===== src/rtl/input_debounce_sync_pkg.sv =====
// Shared definitions for the input debounce/synchroniser stage:
// channel FSM encoding and default sizing constants.
package input_debounce_sync_pkg;

    typedef enum logic {
        ST_STABLE  = 1'b0,
        ST_PENDING = 1'b1
    } chan_state_e;

    localparam int unsigned DEF_CNT_W         = 8;
    localparam int unsigned DEF_STABLE_CYCLES = 200;

endpackage


===== src/rtl/input_debounce_sync_chan.sv =====
// Single-bit channel: 2-flop synchroniser, stability-counter debouncer,
// and registered one-cycle rise/fall pulses.
module debounce_chan
    import input_debounce_sync_pkg::*;
#(
    parameter int unsigned CNT_W         = DEF_CNT_W,
    parameter int unsigned STABLE_CYCLES = DEF_STABLE_CYCLES
) (
    input  logic clk,
    input  logic rst_n,
    input  logic ena,
    input  logic btn,
    output logic level,
    output logic rise,
    output logic fall,
    output logic busy
);

    localparam logic [CNT_W-1:0] LAST = CNT_W'(STABLE_CYCLES - 1);

    logic             s1, s2;
    chan_state_e      state, state_nx;
    logic [CNT_W-1:0] cnt, cnt_nx;
    logic             level_nx, rise_nx, fall_nx;

    always_comb begin
        state_nx = state;
        cnt_nx   = cnt;
        level_nx = level;
        rise_nx  = 1'b0;
        fall_nx  = 1'b0;
        if (ena) begin
            case (state)
                ST_STABLE: begin
                    if (s2 != level) begin
                        // A one-cycle window accepts the new level immediately
                        if (STABLE_CYCLES == 1) begin
                            level_nx = ~level;
                            rise_nx  = ~level;
                            fall_nx  = level;
                        end else begin
                            state_nx = ST_PENDING;
                            cnt_nx   = CNT_W'(1);
                        end
                    end
                end
                ST_PENDING: begin
                    if (s2 == level) begin
                        state_nx = ST_STABLE;
                        cnt_nx   = '0;
                    end else if (cnt == LAST) begin
                        state_nx = ST_STABLE;
                        cnt_nx   = '0;
                        level_nx = ~level;
                        rise_nx  = ~level;
                        fall_nx  = level;
                    end else begin
                        cnt_nx = cnt + CNT_W'(1);
                    end
                end
                default: begin
                    state_nx = ST_STABLE;
                    cnt_nx   = '0;
                end
            endcase
        end
    end

    always_ff @(posedge clk) begin
        if (!rst_n) begin
            s1    <= 1'b0;
            s2    <= 1'b0;
            state <= ST_STABLE;
            cnt   <= '0;
            level <= 1'b0;
            rise  <= 1'b0;
            fall  <= 1'b0;
        end else begin
            s1    <= btn;
            s2    <= s1;
            state <= state_nx;
            cnt   <= cnt_nx;
            level <= level_nx;
            rise  <= rise_nx;
            fall  <= fall_nx;
        end
    end

    assign busy = (cnt != '0);

endmodule


===== src/rtl/input_debounce_sync.sv =====
// Multi-channel pad conditioning: one independent debounce channel per
// input bit, with a combined busy flag.
module input_debounce_sync
    import input_debounce_sync_pkg::*;
#(
    parameter int unsigned CHANNELS      = 3,
    parameter int unsigned CNT_W         = DEF_CNT_W,
    parameter int unsigned STABLE_CYCLES = DEF_STABLE_CYCLES
) (
    input  logic                clk,
    input  logic                rst_n,
    input  logic                ena,
    input  logic [CHANNELS-1:0] btn_in,
    output logic [CHANNELS-1:0] btn_level,
    output logic [CHANNELS-1:0] btn_rise,
    output logic [CHANNELS-1:0] btn_fall,
    output logic                busy
);

    logic [CHANNELS-1:0] chan_busy;

    for (genvar g = 0; g < CHANNELS; g++) begin : g_chan
        debounce_chan #(
            .CNT_W        (CNT_W),
            .STABLE_CYCLES(STABLE_CYCLES)
        ) u_chan (
            .clk  (clk),
            .rst_n(rst_n),
            .ena  (ena),
            .btn  (btn_in[g]),
            .level(btn_level[g]),
            .rise (btn_rise[g]),
            .fall (btn_fall[g]),
            .busy (chan_busy[g])
        );
    end

    // Each channel's busy comes straight from its counter register
    assign busy = |chan_busy;

endmodule


===== config.mk =====
export PLATFORM = ihp-sg13g2
export DESIGN_NAME = input_debounce_sync
export DESIGN_NICKNAME = d
export VERILOG_FILES = /design/src/rtl/input_debounce_sync_pkg.sv /design/src/rtl/input_debounce_sync_chan.sv /design/src/rtl/input_debounce_sync.sv
export SDC_FILE = /design/constraint.sdc
export NUM_CORES = 1
export LEC_CHECK = 0
export ABC_AREA = 1
export BUFFER_PORTS_ARGS = -buffer_cell sg13g2_buf_2
export CAP_MARGIN = 20
export CORE_AREA = 25 25 116 119
export DETAILED_ROUTE_END_ITERATION = 12
export DIE_AREA = 0 0 141 144
export PLACE_DENSITY_LB_ADDON = 0.12
export SYNTH_ARGS = -nofsm -noshare
export SYNTH_HDL_FRONTEND = slang
export SYNTH_SLANG_ARGS = --single-unit

===== constraint.sdc =====
create_clock -name clk -period 2.9 [get_ports clk]
set_input_delay 0.145 -clock clk [delete_from_list [all_inputs] [get_ports clk]]
set_output_delay 0.145 -clock clk [all_outputs]
set_load 0.02 [all_outputs]

===== ihp-sg13g2_excerpts/config.mk =====
# From ihp-sg13g2/config.mk (excerpt)
# A value set with ?= is a default, which the design's own settings replace.
export DONT_USE_CELLS += \
sg13g2_lgcp_1 \
sg13g2_sighold \
sg13g2_slgcp_1 \
sg13g2_dfrbp_2
export IO_PLACER_V ?= Metal2
export IO_PLACER_H ?= Metal3
export MIN_ROUTING_LAYER    ?= Metal2
export MAX_ROUTING_LAYER    ?= Metal5

===== ihp-sg13g2_excerpts/tech.lef =====
# From ihp-sg13g2/lef/sg13g2_tech.lef (excerpt)
LAYER Metal2
  TYPE ROUTING ;
  DIRECTION VERTICAL ;
  PITCH 0.48 ;
  WIDTH 0.20 ;
END Metal2
LAYER Metal3
  TYPE ROUTING ;
  DIRECTION HORIZONTAL ;
  PITCH 0.42 ;
  WIDTH 0.20 ;
END Metal3
LAYER Metal4
  TYPE ROUTING ;
  DIRECTION VERTICAL ;
  PITCH 0.48 ;
  WIDTH 0.20 ;
END Metal4
LAYER Metal5
  TYPE ROUTING ;
  DIRECTION HORIZONTAL ;
  PITCH 0.42 ;
  WIDTH 0.20 ;
END Metal5
# From ihp-sg13g2/lef/sg13g2_stdcell.lef (excerpt)
SITE CoreSite
  CLASS CORE ;
  SIZE 0.48 BY 3.78 ;
END CoreSite

===== ihp-sg13g2_excerpts/setRC.tcl =====
# From ihp-sg13g2/setRC.tcl (excerpt)
# Resistance in kohm and capacitance in pF, per um of wire. Final timing uses extracted values instead.
set_layer_rc -layer Metal2 -resistance 2.53519E-03 -capacitance 1.69121E-04
set_layer_rc -layer Metal3 -resistance 1.54329E-03 -capacitance 1.82832E-04
set_layer_rc -layer Metal4 -resistance 6.31424E-04 -capacitance 1.66454E-04
set_layer_rc -layer Metal5 -resistance 6.84051E-04 -capacitance 8.57431E-05
set_wire_rc -signal -resistance 2.07259E-03 -capacitance 1.73072E-04
set_wire_rc -clock -resistance 2.48603E-03 -capacitance 1.44812E-04

===== ihp-sg13g2_excerpts/cells.lib =====
/* Excerpt of the cell library that the flow read, with its values unchanged. Cells: for some kinds
   of gate, the type with the most instances after synthesis (run 1). It also covers part of the
   worst setup path after layout (run 1). Some of that path's arcs have their delay table, with only
   the index points near the path's slews and loads. Everything else is left out. */
/* ihp-sg13g2/lib/sg13g2_stdcell_typ_1p20V_25C.lib */
library (sg13g2_stdcell_typ_1p20V_25C) {
  delay_model : table_lookup;
  capacitive_load_unit (1,pf);
  leakage_power_unit : "1pW";
  time_unit : "1ns";
  voltage_unit : "1V";
  nom_temperature : 25;
  nom_voltage : 1.2;
  operating_conditions (sg13g2_stdcell_typ_1p20V_25C) {
    process : 1;
    temperature : 25;
    voltage : 1.2;
  }
  lu_table_template (TIMING_DELAY_7x7ds1) {
    variable_1 : input_net_transition;
    variable_2 : total_output_net_capacitance;
  }
  cell (sg13g2_a21oi_1) {
    area : 9.072;
    cell_leakage_power : 114.477;
    pin (Y) {
      direction : "output";
      function : "!((A1*A2)+B1)";
      max_capacitance : 0.3;
    }
    pin (A1) {
      direction : "input";
      capacitance : 0.00301392;
    }
    pin (A2) {
      direction : "input";
      capacitance : 0.00304949;
    }
    pin (B1) {
      direction : "input";
      capacitance : 0.00287829;
    }
  }
  cell (sg13g2_buf_2) {
    area : 9.072;
    pin (X) {
      direction : "output";
      function : "A";
      max_capacitance : 0.6;
      timing () {
        related_pin : "A";
        timing_sense : positive_unate;
        timing_type : combinational;
        cell_fall (TIMING_DELAY_7x7ds1) {
          index_1 ("0.0966, 0.174");
          index_2 ("0.001, 0.0468");
          values ( \
            "0.0973287, 0.160149", \
            "0.121182, 0.185907" \
          );
        }
      }
    }
    pin (A) {
      direction : "input";
      capacitance : 0.00261926;
    }
  }
  cell (sg13g2_dfrbpq_1) {
    area : 48.9888;
    cell_leakage_power : 510.516;
    pin (Q) {
      direction : "output";
      function : "IQ";
      max_capacitance : 0.3;
      timing () {
        related_pin : "CLK";
        timing_sense : non_unate;
        timing_type : rising_edge;
        cell_fall (TIMING_DELAY_7x7ds1) {
          index_1 ("0.0186, 0.0966");
          index_2 ("0.001, 0.0234, 0.039");
          values ( \
            "0.154285, 0.209118, 0.243731", \
            "0.191894, 0.246853, 0.281603" \
          );
        }
      }
    }
    pin (CLK) {
      direction : "input";
      capacitance : 0.00276968;
    }
    pin (D) {
      direction : "input";
      capacitance : 0.00141962;
    }
    pin (RESET_B) {
      direction : "input";
      capacitance : 0.00508666;
    }
    ff (IQ,IQN) {
      clear : "RESET_B'";
      clocked_on : "CLK";
      next_state : "D";
    }
  }
  cell (sg13g2_inv_1) {
    area : 5.4432;
    cell_leakage_power : 63.0032;
    pin (Y) {
      direction : "output";
      function : "!(A)";
      max_capacitance : 0.3;
    }
    pin (A) {
      direction : "input";
      capacitance : 0.00286745;
    }
  }
  cell (sg13g2_nand2_1) {
    area : 7.2576;
    cell_leakage_power : 81.2456;
    pin (Y) {
      direction : "output";
      function : "!(A*B)";
      max_capacitance : 0.3;
    }
    pin (A) {
      direction : "input";
      capacitance : 0.00288593;
    }
    pin (B) {
      direction : "input";
      capacitance : 0.00297812;
    }
  }
  cell (sg13g2_nand3b_1) {
    area : 12.7008;
    pin (Y) {
      direction : "output";
      function : "!(!A_N*B*C)";
      max_capacitance : 0.3;
      timing () {
        related_pin : "B";
        timing_sense : negative_unate;
        timing_type : combinational;
        cell_fall (TIMING_DELAY_7x7ds1) {
          index_1 ("0.0966, 0.174");
          index_2 ("0.001, 0.0234, 0.039");
          values ( \
            "0.0810279, 0.225939, 0.319727", \
            "0.0980159, 0.25704, 0.352557" \
          );
        }
      }
    }
    pin (A_N) {
      direction : "input";
      capacitance : 0.00222256;
    }
    pin (B) {
      direction : "input";
      capacitance : 0.00297309;
    }
    pin (C) {
      direction : "input";
      capacitance : 0.00298984;
    }
  }
  cell (sg13g2_nor2_1) {
    area : 7.2576;
    cell_leakage_power : 82.9235;
    pin (Y) {
      direction : "output";
      function : "!(A+B)";
      max_capacitance : 0.3;
    }
    pin (A) {
      direction : "input";
      capacitance : 0.00304068;
    }
    pin (B) {
      direction : "input";
      capacitance : 0.00291906;
    }
  }
  cell (sg13g2_nor4_1) {
    area : 10.8864;
    pin (Y) {
      direction : "output";
      function : "!(A+B+C+D)";
      max_capacitance : 0.3;
      timing () {
        related_pin : "D";
        timing_sense : negative_unate;
        timing_type : combinational;
        cell_rise (TIMING_DELAY_7x7ds1) {
          index_1 ("0.0186, 0.0966");
          index_2 ("0.001, 0.0234");
          values ( \
            "0.0712824, 0.340684", \
            "0.0957404, 0.36616" \
          );
        }
      }
    }
    pin (A) {
      direction : "input";
      capacitance : 0.00298675;
    }
    pin (B) {
      direction : "input";
      capacitance : 0.003003;
    }
    pin (C) {
      direction : "input";
      capacitance : 0.00297233;
    }
    pin (D) {
      direction : "input";
      capacitance : 0.00283259;
    }
  }
}

### Use of the excerpt's cells after synthesis (run 1)

Instances and area:

| library cell | number | area (um^2) |
|---|---|---|
| dfrbpq_1 | 42 | 2057.5 |
| nand2_1 | 38 | 275.8 |
| inv_1 | 33 | 179.6 |
| nor2_1 | 21 | 152.4 |
| a21oi_1 | 17 | 154.2 |
| nor4_1 | 5 | 54.4 |
| nand3b_1 | 2 | 25.4 |
| buf_2 | 2 | 18.1 |
| other types (20) | 105 | 1045.0 |
| all cells | 265 | 3962.6 |

### Worst setup path after layout (run 1), arc by arc

With extracted wires. A load is pins plus wire; the timer also models wire resistance, so a delay can differ from the table's value at that load.

| launch | value |
|---|---|
| path kind | register to output |
| launch clock arrival | 0.2304 ns |

Arc by arc:

| library cell | arc | edges | input wire delay (ns) | input slew (ns) | output load (pF) | cell delay (ns) |
|---|---|---|---|---|---|---|
| dfrbpq_1 | CLK -> Q | rise -> fall | 0.0000 | 0.0430 | 0.0183 | 0.2082 |
| nor2_1 | A -> Y | fall -> rise | 0.0002 | 0.0640 | 0.0100 | 0.1098 |
| nand3b_1 | B -> Y | rise -> fall | 0.0001 | 0.1000 | 0.0055 | 0.1109 |
| nor4_1 | D -> Y | fall -> rise | 0.0001 | 0.0771 | 0.0108 | 0.2072 |
| nand4_1 | A -> Y | rise -> fall | 0.0002 | 0.2333 | 0.0054 | 0.1542 |
| buf_2 | A -> X | fall -> fall | 0.0001 | 0.1250 | 0.0228 | 0.1360 |

| at the end point | value |
|---|---|
| arrival time | 1.1579 ns |
| required time | 2.7550 ns |
| setup slack | 1.5971 ns |

==> run metrics, run 1 <==
register area 2060 µm²; core area 8190 µm²; final core occ 54.9%; Fin. Hold Viols 0; max_slew headroom 85.0%; top cells by area, synth dfrbpq_1 (52%), nand2_1 (7.0%), inv_1 (4.5%); Setup violations, final 0; Fmax 768 MHz; postcts setup bufs 0; DR WL/cell 18.2 µm; # rows 24; mean post-synth cell area 15.0 µm²; pin count of the biggest net entering global routing 9; MaxCap Viol Count 0; DRC 0; share of layout cells above drive strength 1 15.0%; Bufs on Longest Clock Path 2; worst hold path class input port to register; critical path endpoint category output port; Post-DRT Antenna Nets 0; root buf cell buf_4; Setup Crit Path Kind register to output port; mux cell area share after synthesis 0%; Initial Util 48.4%; vias in the first global route 1,721; first-pass GRT wire length 10,000 µm; minimum clock period 1.30 ns; chip width 141 µm; clk sinks 42; Vias/cell 5.24; outcome complete, no violations; Placed Area 4330 µm²; Lkg Pwr 0.244 µW; Peak supply drop 2040 µV; Port Buffers 15; detailed router's first-iteration violation count 121; CTS tree built; CTS resizes 0; slew of the pin with the lowest slew margin 0.375 ns; Worst-Skew Late Latency 0.24 ns; setup TNS 0 ns; NumNets Final 329; Num CTS Buffers 9; post-synth top area share 51.9%; initial antenna violation count 0; Tot Pwr 1080 µW; H-tree depth 3; fin. max-slew vios 0; Die Y 144 µm; Syn Std Cell Area 3960 µm²; P&R area growth vs syn 13.3%; crit share post-route 44.9%; routability cong. 0.477; Clock Pin Slew Worst Setup and Hold Paths 0.04 ns; total grt overflow 0; largest area contributor in the netlist dfrbpq_1; R2R Setup Slk 1.76 ns; footprint of the multi-input gates 1580 µm²; Cells after Synth 265; PD cells 241 nW/µm²; sequential area share after synthesis 51.9%; post-synthesis simple-gate area fraction 30.4%; post-synthesis xor/xnor area fraction 1.47%; total track usage 4.42%; n_taps 0; Worst EP required 2.76 ns; worst-case clock skew 0.00627 ns; CP Data Arrival Time 1.16 ns; DR vias 1,714; pins over their fanout limit 0; RSZ-0062 raised after global routing no; finished layout cell area 4490 µm²; post-synth cell types 28; critical path peak fanout 4; CP startpoint kind register; combinational family with the most area after synthesis simple AND/OR/NAND/NOR gates; DP HPWL 4570 µm; Hold Buf Count CTS 0; routed wire length 5940 µm; antenna cells 0; YS warnings 1; Synth Register Bits 42; Filler cells 471; DR pass1 iterations 4; Compound-Gate Fraction of Synth Area 7.97%; Top Ports 16; die area 20,300 µm²
## cells by family after synthesis
group,Yosys count
other,1
AOI/OAI and AO/OA,33
xor gates and xnor gates,4
DFF,42
buffers and inverters,52
and+or+nand+nor,133
## routing by layer
| layer | part of all wire, % | track usage (%) | up-vias | wire [µm] |
|---|---|---|---|---|
| Metal1 | - | - | 956 | - |
| Metal2 | 54 | 11.1 | 732 | 3230 |
| Metal3 | 44 | 6.97 | 26 | 2640 |
| Metal4 | 1.3 | 0 | 0 | 76 |
| Metal5 | 0 | 0 | - | 0 |
## critical path, stage by stage (launching register included)
cell and delay [ns]:
dfrbpq_1 0.21, nor2_1 0.11, nand3b_1 0.11, nor4_1 0.21, nand4_1 0.15, buf_2 0.14
## cell type report
type	count	area share (%)
timing repair buffer	21	4.00
clock buffer	9	2.91
multi-input combinational	170	35.1
tie	42	6.79
inverter	37	4.65
sequential	42	45.8
clock inverter	6	0.727
## flip-flops by register name, summed over array words and instances, names as in the netlist
signal,count
g_chan.u_chan.rise,3
g_chan.u_chan.state,3
g_chan.u_chan.fall,3
g_chan.u_chan.s1,3
g_chan.u_chan.level,3
g_chan.u_chan.cnt,24
g_chan.u_chan.s2,3
## per-stage QoR
stage / hold WS (ns) / setup slack [ns] / cells
after floorplan: 0.228 / 1.97 / 306
after global placement: 0.244 / 1.78 / 312
after detailed placement: 0.248 / 1.78 / 312
after CTS: 0.0425 / 1.57 / 327
after global routing: 0.0284 / 1.37 / 327
final: 0.0538 / 1.60 / 327
## where the power goes
group | internal, µW | total (µW) | switching, µW
Combinational | 8.90 | 33.6 | 24.7
Clock | 120 | 257 | 137
Sequential | 788 | 790 | 1.85
Total | 917 | 1080 | 163
## Yosys cell counts
cell      number
nand2_1       38
o21ai_1       11
nor3_2         6
nor2b_1        4
a21oi_1       17
nand2_2       10
xor2_1         3
and3_1         2
nand2b_1      11
nand4_1        3
tiehi          1
nor2_1        21
nor3_1        12
inv_1         33
nand3b_1       2
and2_1         1
inv_2          4
a22oi_1        2
a21o_1         2
dfrbpq_1      42
nor2_2         3
nor2b_2        2
a221oi_1       1
nand3_1       13
buf_1         13
nor4_1         5
buf_2          2
xnor2_1        1
## layout by cell type (no fill, tap or decap)
| cell | Yosys | final |
|---|---|---|
| nand2b_1 | 11 | 11 |
| and2_1 | 1 | 1 |
| dfrbpq_1 | 42 | 42 |
| a22oi_1 | 2 | 2 |
| nor3_2 | 6 | 6 |
| nor3_1 | 12 | 12 |
| a21o_1 | 2 | 2 |
| nor4_1 | 5 | 5 |
| tiehi | 1 | 42 |
| xnor2_1 | 1 | 1 |
| xor2_1 | 3 | 3 |
| nand3b_1 | 2 | 2 |
| nor2_1 | 21 | 21 |
| a21oi_1 | 17 | 17 |
| inv_1 | 33 | 39 |
| nand4_1 | 3 | 3 |
| buf_1 | 13 | 6 |
| inv_2 | 4 | 4 |
| a221oi_1 | 1 | 1 |
| nand2_1 | 38 | 38 |
| nor2_2 | 3 | 3 |
| buf_2 | 2 | 15 |
| nand2_2 | 10 | 10 |
| nor2b_2 | 2 | 2 |
| o21ai_1 | 11 | 11 |
| and3_1 | 2 | 2 |
| buf_4 | 0 | 9 |
| nand3_1 | 13 | 13 |
| nor2b_1 | 4 | 4 |
## path summary, 6_finish.rpt
| path | end | cells after the start | start |
|---|---|---|---|
| worst max-delay path | busy | 5 | g_chan[2].u_chan.cnt[4] |
| worst min-delay path | g_chan[0].u_chan.s1 | 3 | btn_in[0] |
| worst max register to register | g_chan[1].u_chan.cnt[5] | 4 | g_chan[1].u_chan.level |
| worst min register to register | g_chan[2].u_chan.s2 | 2 | g_chan[2].u_chan.s1 |
Note: power is estimated with default switching activity, not from simulation.
==> inputs of run 2 (changes only) <==
==> constraint.sdc (replaced) <==
create_clock -name clk -period 1.05 [get_ports clk]
set_input_delay 0.0525 -clock clk [delete_from_list [all_inputs] [get_ports clk]]
set_output_delay 0.0525 -clock clk [all_outputs]
set_load 0.02 [all_outputs]
==> run metrics, run 2 (same netlist as run 1, synthesis figures left out) <==
slew of the pin with the lowest slew margin 0.256 ns; routed wire length 6840 µm; Top Ports 16; Post-DRT Antenna Nets 0; Fin. Hold Viols 0; critical path endpoint category register; PD cells 605 nW/µm²; most frequent cells in the layout tiehi (42), buf_1 (41), inv_1 (37); Metal2 WL 3800 µm; CP Data Arrival Time 1.21 ns; Die Y 144 µm; Filler cells 460; crit-path cells nand2_2 > nor2b_2 > buf_1 > nand2_2 > nor2_2 > nand3_1 > nand2b_1 > nand2_1 > nand2_1 > nor2_1; DR vias 1,857; pins over their fanout limit 0; total grt overflow 0; chip width 141 µm; CTS tree built; outcome finished, violations left; CP startpoint kind register; Worst-Skew Late Latency 0.23 ns; max incr delay on CP 0.20 ns; minimum clock period 1.11 ns; failing checks setup timing; Placed Area 4440 µm²; detailed router's first-iteration violation count 96; Metal4 WL post-DR 258 µm; P&R area growth vs syn 25.0%; Num CTS Buffers 9; Tot Pwr 3000 µW; core area 8190 µm²; DP Cell Count 326; worst hold path class input port to register; NumNets Final 370; buffers plus inverters on the worst setup path 1; CP delay by family, top simple AND/OR/NAND/NOR gates; DR WL/cell 18.6 µm; max reg flops 24; most common cell after layout, fill and taps aside tiehi; Setup violations, final 4; clk sinks 42; Worst path slowest cell dfrbpq_2; setup TNS -0.113 ns; pin count of the biggest net entering global routing 9; RSZ-0062 raised after global routing yes; worst-case clock skew 0.00596 ns; H-tree depth 3; n_taps 0; share of layout cells above drive strength 1 23.1%; antenna cells 0; # rows 24; MaxCap Viol Count 0; Vias/cell 5.05; finished layout cell area 4950 µm²; Worst EP required 1.16 ns; root buf cell buf_4; Worst Setup Slack, final -0.0565 ns; vias in the first global route 1,811; Metal3 wire length 2780 µm; Lkg Pwr 0.219 µW; routability cong. 0.476; max_slew headroom 89.8%; Fmax 904 MHz; DR pass1 iterations 4; Initial Util 48.4%; Peak supply drop 4990 µV; crit share post-route 105%; DP HPWL 4790 µm; fin. max-slew vios 0; critical path peak fanout 4; die area 20,300 µm²; footprint of the multi-input gates 1670 µm²; Non-Filler Instances 368; Bufs on Longest Clock Path 2; Clock Pin Slew Worst Setup and Hold Paths 0.05 ns; total track usage 4.48%; Port Buffers 15; first-pass GRT wire length 10,100 µm; R2R Setup Slk -0.06 ns; Setup Crit Path Kind register to register; DRC 0; Reg with most FFs g_chan.u_chan.cnt; Placement Setup Slack 0.0296 ns; initial antenna violation count 0; register area 2080 µm²
## run 2: cell types whose count changed in the layout (fill, tap and decap cells not counted), sizes merged
| cell | previous run | this run |
|---|---|---|
| buf | 30 | 68 |
| dlygate4sd3 | 0 | 3 |
## run 2: worst paths after layout
check / start / to / cells past startpoint
worst max-delay path: g_chan[1].u_chan.cnt[0] / g_chan[1].u_chan.cnt[7] / 10
worst max register to register: g_chan[1].u_chan.cnt[0] / g_chan[1].u_chan.cnt[7] / 10
worst min register to register: g_chan[2].u_chan.s1 / g_chan[2].u_chan.s2 / 2
worst min-delay path: rst_n / g_chan[0].u_chan.cnt[0] / 3
## run 2: metrics by stage
stage          hold WS [ns]  utilization (%)
6_report             0.0382             60.5
3_5_place_dp          0.202             54.2
3_3_place_gp          0.200             54.2
5_1_grt              0.0277             60.5
4_1_cts              0.0345             57.2
2_1_floorplan         0.136                -
## run 2: layout make-up
class                      count  area share [%]
sequential                    42            42.0
multi-input combinational    170            33.8
timing repair buffer          62            10.4
tie                           42            6.15
inverter                      37            4.36
clock buffer                   9            2.64
clock inverter                 6           0.659
## run 2: report_power, final
group / internal (µW) / switching (µW)
clock: 332 / 374
sequential: 2180 / 5.74
combinational: 34.9 / 73.5
total: 2550 / 453
## run 2: timing repair
action / 4_1_cts / 5_1_grt
hold buffers: 3 / 0
hold endpoints to repair: 3 / 0
setup buffers: 2 / 22
gates resized for setup: 4 / 31
pin swaps: 3 / 19
setup endpoints to repair: 1 / 20
## run 2: tightest hold or removal path, stage by stage
cell	delay, ns
buf_2	0.10
o21ai_1	0.05
a21oi_1	0.04
## run 2: per-layer routing
| layer | GRT usage (%) | up-vias | part of all wire [%] |
|---|---|---|---|
| Metal5 | 0 | - | 0 |
| Metal4 | 0 | 0 | 3.8 |
| Metal3 | 7.11 | 41 | 41 |
| Metal2 | 11.2 | 780 | 56 |
| Metal1 | - | 1036 | - |
